==> src/rtl/seq_divider.sv <==
// Sequential signed restoring divider with C semantics and a Run/Ready handshake.
// Optional debug ports State/Counter when DIVIDER_DEBUG_EN is defined.
module seq_divider #(
    parameter int unsigned WIDTH = 8
) (
    input  logic             Clk,
    input  logic             Reset_n,
    input  logic             Run,
    input  logic [WIDTH-1:0] A,
    input  logic [WIDTH-1:0] B,
    output logic             Ready,
    output logic [WIDTH-1:0] Quotient,
    output logic [WIDTH-1:0] Remainder,
    output logic             DivZero,
    output logic             Overflow
`ifdef DIVIDER_DEBUG_EN
    ,
    output logic [2:0]              State,
    output logic [$clog2(WIDTH):0]  Counter
`endif
);

    localparam int unsigned CW = $clog2(WIDTH) + 1;
    localparam logic [WIDTH-1:0] MinVal = {1'b1, {(WIDTH-1){1'b0}}};

    typedef enum logic [2:0] {
        StIdle = 3'd0,
        StLoad = 3'd1,
        StCalc = 3'd2,
        StFix  = 3'd3,
        StDone = 3'd4
    } state_e;

    state_e           state_q;
    logic             ready_q;
    logic             load_ph_q;
    logic [WIDTH-1:0] a_q, b_q;
    logic             sign_a_q, sign_b_q;
    logic [WIDTH-1:0] mag_a_q, mag_b_q;
    logic [WIDTH:0]   pr_q;
    logic [WIDTH-1:0] q_q;
    logic [CW-1:0]    cnt_q;

    logic [WIDTH+1:0] pr_shift;
    logic [WIDTH+1:0] trial;

    always_comb begin
        pr_shift = {pr_q, q_q[WIDTH-1]};
        trial    = pr_shift - {2'b00, mag_b_q};
    end

    // LOAD spans two cycles: magnitudes are registered first, then the
    // zero-divisor decision and iteration setup use those registers.
    always_ff @(posedge Clk or negedge Reset_n) begin
        if (!Reset_n) begin
            state_q   <= StIdle;
            ready_q   <= 1'b1;
            load_ph_q <= 1'b0;
            a_q       <= '0;
            b_q       <= '0;
            sign_a_q  <= 1'b0;
            sign_b_q  <= 1'b0;
            mag_a_q   <= '0;
            mag_b_q   <= '0;
            pr_q      <= '0;
            q_q       <= '0;
            cnt_q     <= '0;
            Quotient  <= '0;
            Remainder <= '0;
            DivZero   <= 1'b0;
            Overflow  <= 1'b0;
        end else begin
            unique case (state_q)
                StIdle: begin
                    if (Run) begin
                        a_q       <= A;
                        b_q       <= B;
                        load_ph_q <= 1'b0;
                        ready_q   <= 1'b0;
                        state_q   <= StLoad;
                    end
                end
                StLoad: begin
                    if (!load_ph_q) begin
                        sign_a_q  <= a_q[WIDTH-1];
                        sign_b_q  <= b_q[WIDTH-1];
                        mag_a_q   <= a_q[WIDTH-1] ? -a_q : a_q;
                        mag_b_q   <= b_q[WIDTH-1] ? -b_q : b_q;
                        DivZero   <= 1'b0;
                        Overflow  <= 1'b0;
                        load_ph_q <= 1'b1;
                    end else begin
                        pr_q      <= '0;
                        q_q       <= mag_a_q;
                        cnt_q     <= CW'(WIDTH);
                        load_ph_q <= 1'b0;
                        if (mag_b_q == '0) begin
                            Quotient  <= '1;
                            Remainder <= a_q;
                            DivZero   <= 1'b1;
                            ready_q   <= 1'b1;
                            state_q   <= StDone;
                        end else begin
                            state_q <= StCalc;
                        end
                    end
                end
                StCalc: begin
                    pr_q  <= trial[WIDTH+1] ? pr_shift[WIDTH:0] : trial[WIDTH:0];
                    q_q   <= {q_q[WIDTH-2:0], ~trial[WIDTH+1]};
                    cnt_q <= cnt_q - CW'(1);
                    if (cnt_q == CW'(1)) begin
                        state_q <= StFix;
                    end
                end
                StFix: begin
                    Quotient  <= (sign_a_q ^ sign_b_q) ? -q_q : q_q;
                    Remainder <= sign_a_q ? -pr_q[WIDTH-1:0] : pr_q[WIDTH-1:0];
                    Overflow  <= (a_q == MinVal) && (b_q == '1);
                    ready_q   <= 1'b1;
                    state_q   <= StDone;
                end
                StDone: begin
                    if (!Run) begin
                        state_q <= StIdle;
                    end
                end
                default: begin
                    ready_q <= 1'b1;
                    state_q <= StIdle;
                end
            endcase
        end
    end

    assign Ready = ready_q;

`ifdef DIVIDER_DEBUG_EN
    assign State   = state_q;
    assign Counter = cnt_q;
`endif

endmodule
==> config.mk <==
export PLATFORM = asap7
export DESIGN_NAME = seq_divider
export DESIGN_NICKNAME = d
export VERILOG_FILES = /design/src/rtl/seq_divider.sv
export SDC_FILE = /design/constraint.sdc
export NUM_CORES = 1
export LEC_CHECK = 0
export ABC_AREA = 1
export BUFFER_PORTS_ARGS = -buffer_cell BUFx2_ASAP7_75t_R
export CAP_MARGIN = 20
export CELL_PAD_IN_SITES_DETAIL_PLACEMENT = 1
export CELL_PAD_IN_SITES_GLOBAL_PLACEMENT = 1
export CORE_MARGIN = 2
export CORE_UTILIZATION = 45
export CORNER = BC
export DETAILED_ROUTE_END_ITERATION = 10
export PLACE_DENSITY_LB_ADDON = 0.1
export RECOVER_POWER = 25
export SYNTH_ARGS = -nofsm -noshare
export SYNTH_HDL_FRONTEND = slang
export SYNTH_SLANG_ARGS = --single-unit
==> constraint.sdc <==
# times in ps, capacitances in fF
create_clock -name Clk -period 267 [get_ports Clk]
set_clock_uncertainty 15 [all_clocks]
set_input_delay 53.4 -clock Clk [delete_from_list [all_inputs] [get_ports Clk]]
set_output_delay 53.4 -clock Clk [all_outputs]
set_load 2 [all_outputs]
==> results of run 1 <==
-- power groups by stage --
stage,Sequential [W],Clock (W),Combinational [W]
2_1_floorplan,0.000951,0,0.00199
3_3_place_gp,0.00102,0,0.00217
3_5_place_dp,0.00102,0,0.00220
4_1_cts,0.00101,0.000308,0.00220
5_1_grt,0.00103,0.000321,0.00233
6_report,0.00101,0.000304,0.00221
-- final cells by class --
type	count	area, µm²	area share (%)
Clock buffer	12	1.44	1.75
Tie cell	78	3.41	4.13
Multi-Input combinational cell	335	36.2	43.8
Sequential cell	78	29.6	35.8
Timing Repair Buffer	73	5.64	6.83
Inverter	76	3.38	4.09
Clock inverter	4	0.335	0.406
Tap cell	92	2.68	3.25
-- timing repair --
action	CTS	global route
endpoints found under the hold margin	0	12
hold buffers	0	12
setup buffers	0	5
endpoints found under the setup margin	0	8
resized for setup	0	0
-- per-layer routing --
| layer | vias up | share of wire [%] | GRT usage (%) | wire length (µm) |
|---|---|---|---|---|
| M3 | 177 | 49 | 13.1 | 726 |
| M1 | 1871 | - | - | - |
| M5 | 0 | 2.0 | 1.80 | 30 |
| M6 | 0 | 0 | 0 | 0 |
| M4 | 23 | 7.3 | 2.15 | 108 |
| M2 | 2756 | 41 | 15.3 | 610 |
| M7 | - | 0 | 0 | 0 |
-- per-stage QoR --
stage                     hold slack [ps]  std cells
after global placement               23.1        715
after global routing               0.0433        748
final                               0.180        748
after CTS                           0.298        731
after detailed placement             23.2        715
after floorplan                      12.6        592
-- state kept, by name, summed over array words and instances (netlist names) --
register	cells
b_q	8
mag_b_q	8
sign_a_q	1
Overflow	1
a_q	8
q_q	8
DivZero	1
Quotient	8
sign_b_q	1
state_q	3
load_ph_q	1
Ready	1
pr_q	9
Remainder	8
mag_a_q	8
cnt_q	4
-- cell usage after synthesis, types with 2 or more instances --
master,n
AND2x2,8
AND3x1,19
AND4x1,3
AND5x1,2
AO21x1,47
AO32x1,11
AOI21x1,22
AOI22x1,8
BUFx2,12
BUFx3,6
BUFx4f,2
BUFx6f,4
DFFASRHQNx1,78
INVx1,72
INVx2,4
NAND2x1,46
NAND2x2,2
NOR2x1,51
NOR2x2,4
NOR3x1,2
OA21x2,24
OA22x2,3
OAI21x1,33
OAI22x1,4
OR2x2,2
XNOR2x2,8
XOR2x2,24
-- worst paths after layout --
| kind | endpoint | cells after the start | slack [ps] |
|---|---|---|---|
| setup reg to reg | pr_q[4] | 12 | 7 |
| setup / recovery | pr_q[4] | 12 | 7 |
| hold reg to reg | Remainder[6] | 1 | 23 |
| hold / removal | Quotient[0] | 1 | 0.2 |
| max in group asynchronous | b_q[4] | 2 | 134 |
| min in group Clk | a_q[2] | 2 | 3 |
-- logic make-up (layout without fill, tap and decap cells) --
logic type               count (synthesis)  count (layout)  synth area share (%)
AO/OA/AOI/OAI                          154             154                  23.3
AND/OR/NAND/NOR                        146             146                  19.4
buffers and inverters                  101             165                  7.97
flip-flops                              78              78                  41.3
XOR/XNOR                                33              33                  7.42
adder cells (fa/ha/maj)                  2               2                 0.469
other                                    1              78                0.0612
-- worst register-to-register path, delay by kind of cell (launching register included) --
family | cells | stage delay, ps
fa+ha+maj | 1 | 21
flops | 1 | 45
compound gates | 3 | 45
simple gates | 5 | 84
buf+inv | 3 | 38
==> impl_metrics.csv, run 1 <==
group,metric,value,unit
clock_network,cts_tree,"done",
synth,synth-seq-area-share,41.3,%
timing,max_freq,3840,MHz
clock_network,cts_buffers,9,
place,io_buffer_count,37,
power_and_ir_drop,switchingPower,0.00158,W
clock_network,cts_sinks,78,
worst_setup_path,start_kind,"flop",
global_route,overflow,0,
worst_setup_path,path_buf_inv,3,
power_and_ir_drop,power.density,42700,mW/mm²
worst_setup_path,arrival,280,ps
floorplan,core-area,156,µm²
power_and_ir_drop,pwr-share-comb,62.7,%
timing,grt_setup_unrepaired,"yes",
cells_and_area,design_area,82.7,µm²
synth,async_flop_share,100,%
clock_network,cts-root-buf,"BUFx4",
detailed_routing,drt_first_pass_iters,3,
global_route,grt_pass1_wl,2390,µm
floorplan,die_area,276,µm²
detailed_routing,wire_per_inst,1.97,µm
detailed_routing,wl,1480,µm
floorplan,chipHeight,16.6,µm
synth,synth-seq-cells,78,
floorplan,die_w,16.6,µm
synth,ys.flop_type,"DFFASRHQNx1",
power_and_ir_drop,p_clk_share,8.6,%
timing,final.setup.worst_slack,6.79,ps
global_route,first_global_vias,4542,
flow_run,cap_violations,0,
detailed_routing,drtAntennaViolNets,0,
timing,fin_setup_tns,0,ps
worst_setup_path,critPathMaxFanout,8,
detailed_routing,drc,0,
synth,syn_area_per_cell,0.139,µm²
worst_setup_path,crit_type,"flop to flop",
detailed_routing,drtIter0Drc,112,
synth,synth_top_area_share,41.3,%
power_and_ir_drop,seq_power_share,28.6,%
worst_setup_path,worstPathCellList,"INVx1 -> NAND2x1 -> INVx1 -> FAx1 -> INVx1 -> NOR2x1 -> OAI21x1 -> OAI21x1 -> NOR3x1 -> NOR2x2 -> NOR2x1 -> OAI21x1",
worst_setup_path,worstPathRequired,287,ps
power_and_ir_drop,finalPower,0.00353,W
clock_network,path_clk_slew,20,ps
power_and_ir_drop,p_sw_share,44.8,%
detailed_routing,vias,4827,
synth,yosysWarnings,1,
cells_and_area,n_antenna_cell,0,
power_and_ir_drop,irDropWorstVdd,7890,µV
synth,synth.cell_area,71.5,µm²
worst_setup_path,cp_top_family,"simple AND/OR/NAND/NOR gates",
clock_network,clock_latency,48,ps
place,dpl_cell_area,79.7,µm²
clock_network,htreeDepth,3,
cells_and_area,fill_cells,1087,
timing,fin_crit,260,ps
place,gp_congestion,0.565,
floorplan,start_util,46.0,%
global_route,grt_usage,6.65,%
floorplan,ios,38,
global_route,grt_max_degree,39,
place,hpwl,1140,µm
synth,yosys.area.top_type,"DFFASRHQNx1",
timing,maxSlewHeadroom,59.5,%
cells_and_area,nets,671,
place,pre_cts_ws,6.45,ps
timing,drv_slew,0,
cells_and_area,utilization,53.1,%
synth,ys_types,41,
timing,fin_crit_sh,97.5,%
timing,tightestPinTransition,130,ps
synth,syn-instance-count,515,
floorplan,row_count,46,
power_and_ir_drop,power_leakage,41.1,nW
cells_and_area,final_cell_mix,"DFFASRHQNx1 (78), TIEHIx1 (78), INVx1 (72)",
status,status,"completed",
worst_setup_path,slowest_stage,"DFFASRHQNx1",
worst_setup_path,reg2reg_from,"mag_b_q[0]",
timing,finalHoldViolCount,0,
power_and_ir_drop,p_int,0.00195,W
synth,yosys-top-cells-area,"DFFASRHQNx1 (41%), NOR2x1 (6.2%), AO21x1 (5.7%)",
cells_and_area,area_growth,15.6,%
worst_setup_path,max_stage_delay,45,ps
timing,setup_viol,0,
worst_setup_path,crit_path_start,"mag_b_q[0]",
clock_network,clockBufferDepth,2,
hold_path,hp-class,"primary input to async pin",
cells_and_area,drive_gt1_share,26.7,%
worst_setup_path,cp-end-kind,"flop",
detailed_routing,viasPerCell,6.45,
(Power assumes the default switching activity.)
==> run 2, diff against run 1 <==
--- a/config.mk
+++ b/config.mk
@@ -16,6 +16,7 @@
 export DETAILED_ROUTE_END_ITERATION = 10
 export PLACE_DENSITY_LB_ADDON = 0.1
 export RECOVER_POWER = 25
+export REMOVE_ABC_BUFFERS = 1
 export SYNTH_ARGS = -nofsm -noshare
 export SYNTH_HDL_FRONTEND = slang
 export SYNTH_SLANG_ARGS = --single-unit
==> impl_metrics.csv, run 2 (synthesis results as in run 1) <==
group,metric,value,unit
status,status,"completed",
clock_network,path_clk_slew,19,ps
hold_path,hp-class,"primary input to flop",
worst_setup_path,start_kind,"flop",
worst_setup_path,worstPathRequired,287,ps
detailed_routing,drc,0,
place,dpl_cell_area,79.8,µm²
worst_setup_path,critPathMaxFanout,8,
floorplan,die_w,16.6,µm
power_and_ir_drop,p_clk_share,8.5,%
global_route,grt_max_degree,38,
floorplan,core-area,156,µm²
power_and_ir_drop,power.density,42700,mW/mm²
place,hpwl,1160,µm
detailed_routing,viasPerCell,6.51,
global_route,grt_usage,6.61,%
detailed_routing,drtAntennaViolNets,0,
cells_and_area,area_growth,15.7,%
flow_run,cap_violations,0,
power_and_ir_drop,p_int,0.00195,W
floorplan,row_count,46,
clock_network,cts_buffers,9,
power_and_ir_drop,pwr-share-comb,62.6,%
floorplan,ios,38,
cells_and_area,drive_gt1_share,26.7,%
clock_network,clockBufferDepth,2,
cells_and_area,design_area,82.7,µm²
power_and_ir_drop,p_sw_share,44.9,%
global_route,first_global_vias,4632,
timing,drv_slew,0,
power_and_ir_drop,seq_power_share,28.9,%
timing,tightestPinTransition,101,ps
timing,fin_crit_sh,96.4,%
power_and_ir_drop,irDropWorstVdd,7430,µV
global_route,overflow,0,
place,gp_congestion,0.561,
detailed_routing,drtIter0Drc,164,
detailed_routing,vias,4868,
clock_network,htreeDepth,3,
clock_network,cts_tree,"done",
power_and_ir_drop,power_leakage,41.1,nW
cells_and_area,n_antenna_cell,0,
power_and_ir_drop,switchingPower,0.00159,W
timing,finalHoldViolCount,0,
detailed_routing,wire_per_inst,2.03,µm
worst_setup_path,cp-end-kind,"flop",
worst_setup_path,arrival,277,ps
timing,maxSlewHeadroom,68.3,%
cells_and_area,nets,671,
detailed_routing,drt_first_pass_iters,3,
cells_and_area,largest_reg_flops,9,
place,io_buffer_count,37,
clock_network,cts-root-buf,"BUFx4",
floorplan,start_util,46.0,%
global_route,grt_pass1_wl,2370,µm
detailed_routing,wl,1520,µm
floorplan,die_area,276,µm²
worst_setup_path,regToRegSetupSlack,10,ps
timing,fin_crit,257,ps
floorplan,chipHeight,16.6,µm
timing,setup_viol,0,
timing,fin_setup_tns,0,ps
cells_and_area,top_register,"pr_q",
cells_and_area,final_cell_mix,"DFFASRHQNx1 (78), TIEHIx1 (78), INVx1 (72)",
clock_network,clock_latency,49,ps
timing,max_freq,3890,MHz
worst_setup_path,crit_type,"flop to flop",
clock_network,cts_sinks,78,
timing,whs,2.92,ps
run 2: metal layers:
metal / routed length (µm) / up-vias / global-route usage [%]
M1: - / 1872 / -
M2: 605 / 2757 / 14.8
M3: 767 / 212 / 13.5
M4: 115 / 27 / 1.99
M5: 26 / 0 / 1.72
M6: 0 / 0 / 0
M7: 0 / - / 0
run 2: final cells by class:
cell class	instances	area (µm²)
Inverter	76	3.38
Clock inverter	4	0.350
Tie cell	78	3.41
Sequential cell	78	29.6
Tap cell	92	2.68
Multi-Input combinational cell	335	36.2
Fill cell	1097	72.9
Timing Repair Buffer	73	5.72
Clock buffer	12	1.40
run 2: path summary, 6_finish.rpt:
check | start | endpoint | cells after the start
setup / recovery | mag_b_q[0] | pr_q[7] | 12
hold / removal | B[3] | b_q[3] | 2
setup reg to reg | mag_b_q[0] | pr_q[7] | 12
hold reg to reg | Quotient[3] | Quotient[3] | 1
max in group asynchronous | Reset_n | mag_b_q[6] | 2
min in group asynchronous | Reset_n | Remainder[0] | 1
run 2: critical path, cell delays in order, from the launching register on:
cell	delay [ps]
DFFASRHQNx1	44
INVx1	11
NAND2x1	13
INVx1	11
FAx1	21
INVx1	14
NOR2x1	11
OAI21x1	11
OAI21x1	23
NOR3x1	18
NOR2x2	23
NOR2x1	15
OAI21x1	10
run 2: timing repair:
item | CTS | global route
endpoints found under the hold margin | 0 | 12
resized for setup | 0 | 0
hold buffers | 0 | 12
setup buffers | 0 | 4
endpoints found under the setup margin | 0 | 8
run 2: power by group through the flow:
stage | Combinational [W] | Sequential [W] | Clock (W)
detailed placement | 0.00219 | 0.00103 | 0
global placement | 0.00216 | 0.00103 | 0
finish | 0.00221 | 0.00102 | 0.000301
floorplan | 0.00186 | 0.00100 | 0
CTS | 0.00219 | 0.00102 | 0.000303
global route | 0.00231 | 0.00104 | 0.000316
run 2: stage by stage:
stage	power (W)	instances	worst slack [ps]	utilization, %
after detailed placement	0.00322	716	8.50	51.3
after floorplan	0.00287	567	-49.2	-
after CTS	0.00352	732	5.00	52.4
after global routing	0.00367	748	-1.18	53.2
final	0.00353	748	9.61	53.2
after global placement	0.00319	716	12.3	51.3
==> run 3, diff against run 2 <==
--- a/config.mk
+++ b/config.mk
@@ -11,7 +11,7 @@
 export CELL_PAD_IN_SITES_DETAIL_PLACEMENT = 1
 export CELL_PAD_IN_SITES_GLOBAL_PLACEMENT = 1
 export CORE_MARGIN = 2
-export CORE_UTILIZATION = 45
+export CORE_UTILIZATION = 49
 export CORNER = BC
 export DETAILED_ROUTE_END_ITERATION = 10
 export PLACE_DENSITY_LB_ADDON = 0.1
==> constraint.sdc (replaced) <==
# times in ps, capacitances in fF
create_clock -name Clk -period 240 [get_ports Clk]
set_clock_uncertainty 15 [all_clocks]
set_input_delay 48 -clock Clk [delete_from_list [all_inputs] [get_ports Clk]]
set_output_delay 48 -clock Clk [all_outputs]
set_load 2 [all_outputs]
==> impl_metrics.csv, run 3 (synthesis results as in run 1) <==
group,metric,value,unit
detailed_routing,viasPerCell,6.54,
worst_setup_path,arrival,278,ps
place,hpwl,1200,µm
clock_network,clockBufferDepth,2,
global_route,grt_usage,7.41,%
timing,max_freq,3840,MHz
cells_and_area,final_cell_mix,"DFFASRHQNx1 (78), TIEHIx1 (78), INVx1 (72)",
cells_and_area,drive_gt1_share,30.5,%
clock_network,cts_sinks,78,
worst_setup_path,max_stage_delay,45,ps
detailed_routing,wl,1580,µm
cells_and_area,seq_area,29.6,µm²
floorplan,ios,38,
clock_network,clock_latency,48,ps
worst_setup_path,slowest_stage,"DFFASRHQNx1",
global_route,grt_pass1_wl,2520,µm
worst_setup_path,worstPathCellList,"INVx1 -> NAND2x1 -> INVx1 -> FAx1 -> INVx1 -> NOR2x1 -> OAI21x1 -> OAI21x1 -> BUFx6f -> NOR3x2 -> NOR2x2 -> NOR2x1 -> OAI21x1",
place,io_buffer_count,37,
cells_and_area,nets,704,
timing,finalHoldViolCount,0,
floorplan,die_area,259,µm²
place,gp_congestion,0.564,
timing,final.setup.worst_slack,-20.4,ps
detailed_routing,drt_first_pass_iters,4,
timing,setup_viol,9,
cells_and_area,n_antenna_cell,0,
flow_run,cap_violations,0,
clock_network,htreeDepth,3,
floorplan,start_util,50.2,%
timing,drv_slew,0,
hold_path,hp-class,"primary input to flop",
clock_network,cts-root-buf,"BUFx4",
worst_setup_path,path_buf_inv,4,
floorplan,die_w,16.1,µm
worst_setup_path,worstPathRequired,258,ps
worst_setup_path,critPathMaxFanout,8,
cells_and_area,area_growth,20.1,%
cells_and_area,final_cells,777,
cells_and_area,fill_cells,1086,
power_and_ir_drop,power_leakage,44.2,nW
detailed_routing,wire_per_inst,2.03,µm
floorplan,chipHeight,16.1,µm
power_and_ir_drop,power.density,47800,mW/mm²
status,status,"complete, but fails checks",
detailed_routing,drtAntennaViolNets,0,
global_route,overflow,0,
worst_setup_path,start_kind,"flop",
status,failed_checks,"negative setup slack",
timing,tightestPinTransition,95.6,ps
clock_network,cts_buffers,9,
clock_network,path_clk_slew,19,ps
global_route,grt_max_degree,34,
cells_and_area,largest_reg_flops,9,
worst_setup_path,cp-end-kind,"flop",
cells_and_area,multi_input_area,36.4,µm²
power_and_ir_drop,irDropWorstVdd,8820,µV
detailed_routing,wl_m4,138,µm
timing,maxSlewHeadroom,70.1,%
cells_and_area,top_register,"pr_q",
floorplan,core-area,142,µm²
detailed_routing,wl_m2,585,µm
detailed_routing,drc,0,
detailed_routing,drtIter0Drc,88,
timing,whs,1.84,ps
worst_setup_path,crit_type,"flop to flop",
worst_setup_path,cp_top_family,"simple AND/OR/NAND/NOR gates",
timing,grt_setup_unrepaired,"yes",
timing,fin_crit_sh,109,%
place,place_inst,732,
floorplan,row_count,44,
detailed_routing,wl_m3,828,µm
global_route,first_global_vias,4978,
detailed_routing,vias,5080,
clock_network,cts_tree,"done",
timing,fin_crit,260,ps
## run 3: final cells by class
| type | count | share of cell area [%] |
|---|---|---|
| Multi-Input combinational cell | 335 | 42.4 |
| Tap cell | 88 | 2.99 |
| Clock inverter | 2 | 0.204 |
| Timing Repair Buffer | 106 | 10.2 |
| Tie cell | 78 | 3.97 |
| Sequential cell | 78 | 34.4 |
| Clock buffer | 14 | 1.85 |
| Inverter | 76 | 3.97 |
## run 3: worst paths after layout
check / from / to / slack [ps] / cells after the start
hold / removal: Run / state_q[2] / 2 / 2
hold reg to reg: Quotient[3] / Quotient[3] / 24 / 1
setup / recovery: mag_b_q[0] / pr_q[1] / -20 / 13
max in group asynchronous: Reset_n / pr_q[5] / 124 / 3
setup reg to reg: mag_b_q[0] / pr_q[1] / -20 / 13
min in group asynchronous: Reset_n / Quotient[2] / 10 / 2
## run 3: repair_timing
item / in CTS / in global routing
endpoints found under the hold margin: 18 / 0
pin swaps: 11 / 9
resized for setup: 0 / 7
setup buffers: 5 / 7
hold buffers: 17 / 0
setup endpoints to repair: 9 / 21
cloned: 0 / 0
## run 3: through the flow
step | TNS [ps] | power [W] | util (%) | setup slack (ps) | cell area (µm²)
2_1_floorplan | -1776 | 0.00319 | - | -76.2 | 72.6
3_3_place_gp | -42.0 | 0.00364 | 57.2 | -6.82 | 81.5
3_5_place_dp | -96.4 | 0.00369 | 57.2 | -15.1 | 81.5
4_1_cts | -88.5 | 0.00404 | 59.6 | -13.6 | 84.9
5_1_grt | -263 | 0.00426 | 60.3 | -32.4 | 85.9
6_report | -159 | 0.00410 | 60.3 | -20.4 | 85.9
## run 3: routing by layer
layer / up-vias / GRT usage, % / share of wire [%]
M1: 1937 / - / -
M2: 2867 / 16.0 / 37
M3: 256 / 15.7 / 53
M4: 20 / 2.25 / 8.8
M5: 0 / 1.77 / 1.5
M6: 0 / 0 / 0
M7: - / 0 / 0
## run 3: worst register-to-register path, stage by stage (launching register included)
cell         delay (ps)
DFFASRHQNx1          45
INVx1                12
NAND2x1              13
INVx1                11
FAx1                 20
INVx1                15
NOR2x1               12
OAI21x1              11
OAI21x1              18
BUFx6f               17
NOR3x2               10
NOR2x2               21
NOR2x1               16
OAI21x1              11
## run 3: report_power, final
part           switching [W]  leakage, nW  total [W]  internal, W
registers           0.000277         9.14    0.00111     0.000833
logic                0.00136         33.7    0.00266      0.00131
clock network       0.000169         1.36   0.000330     0.000161
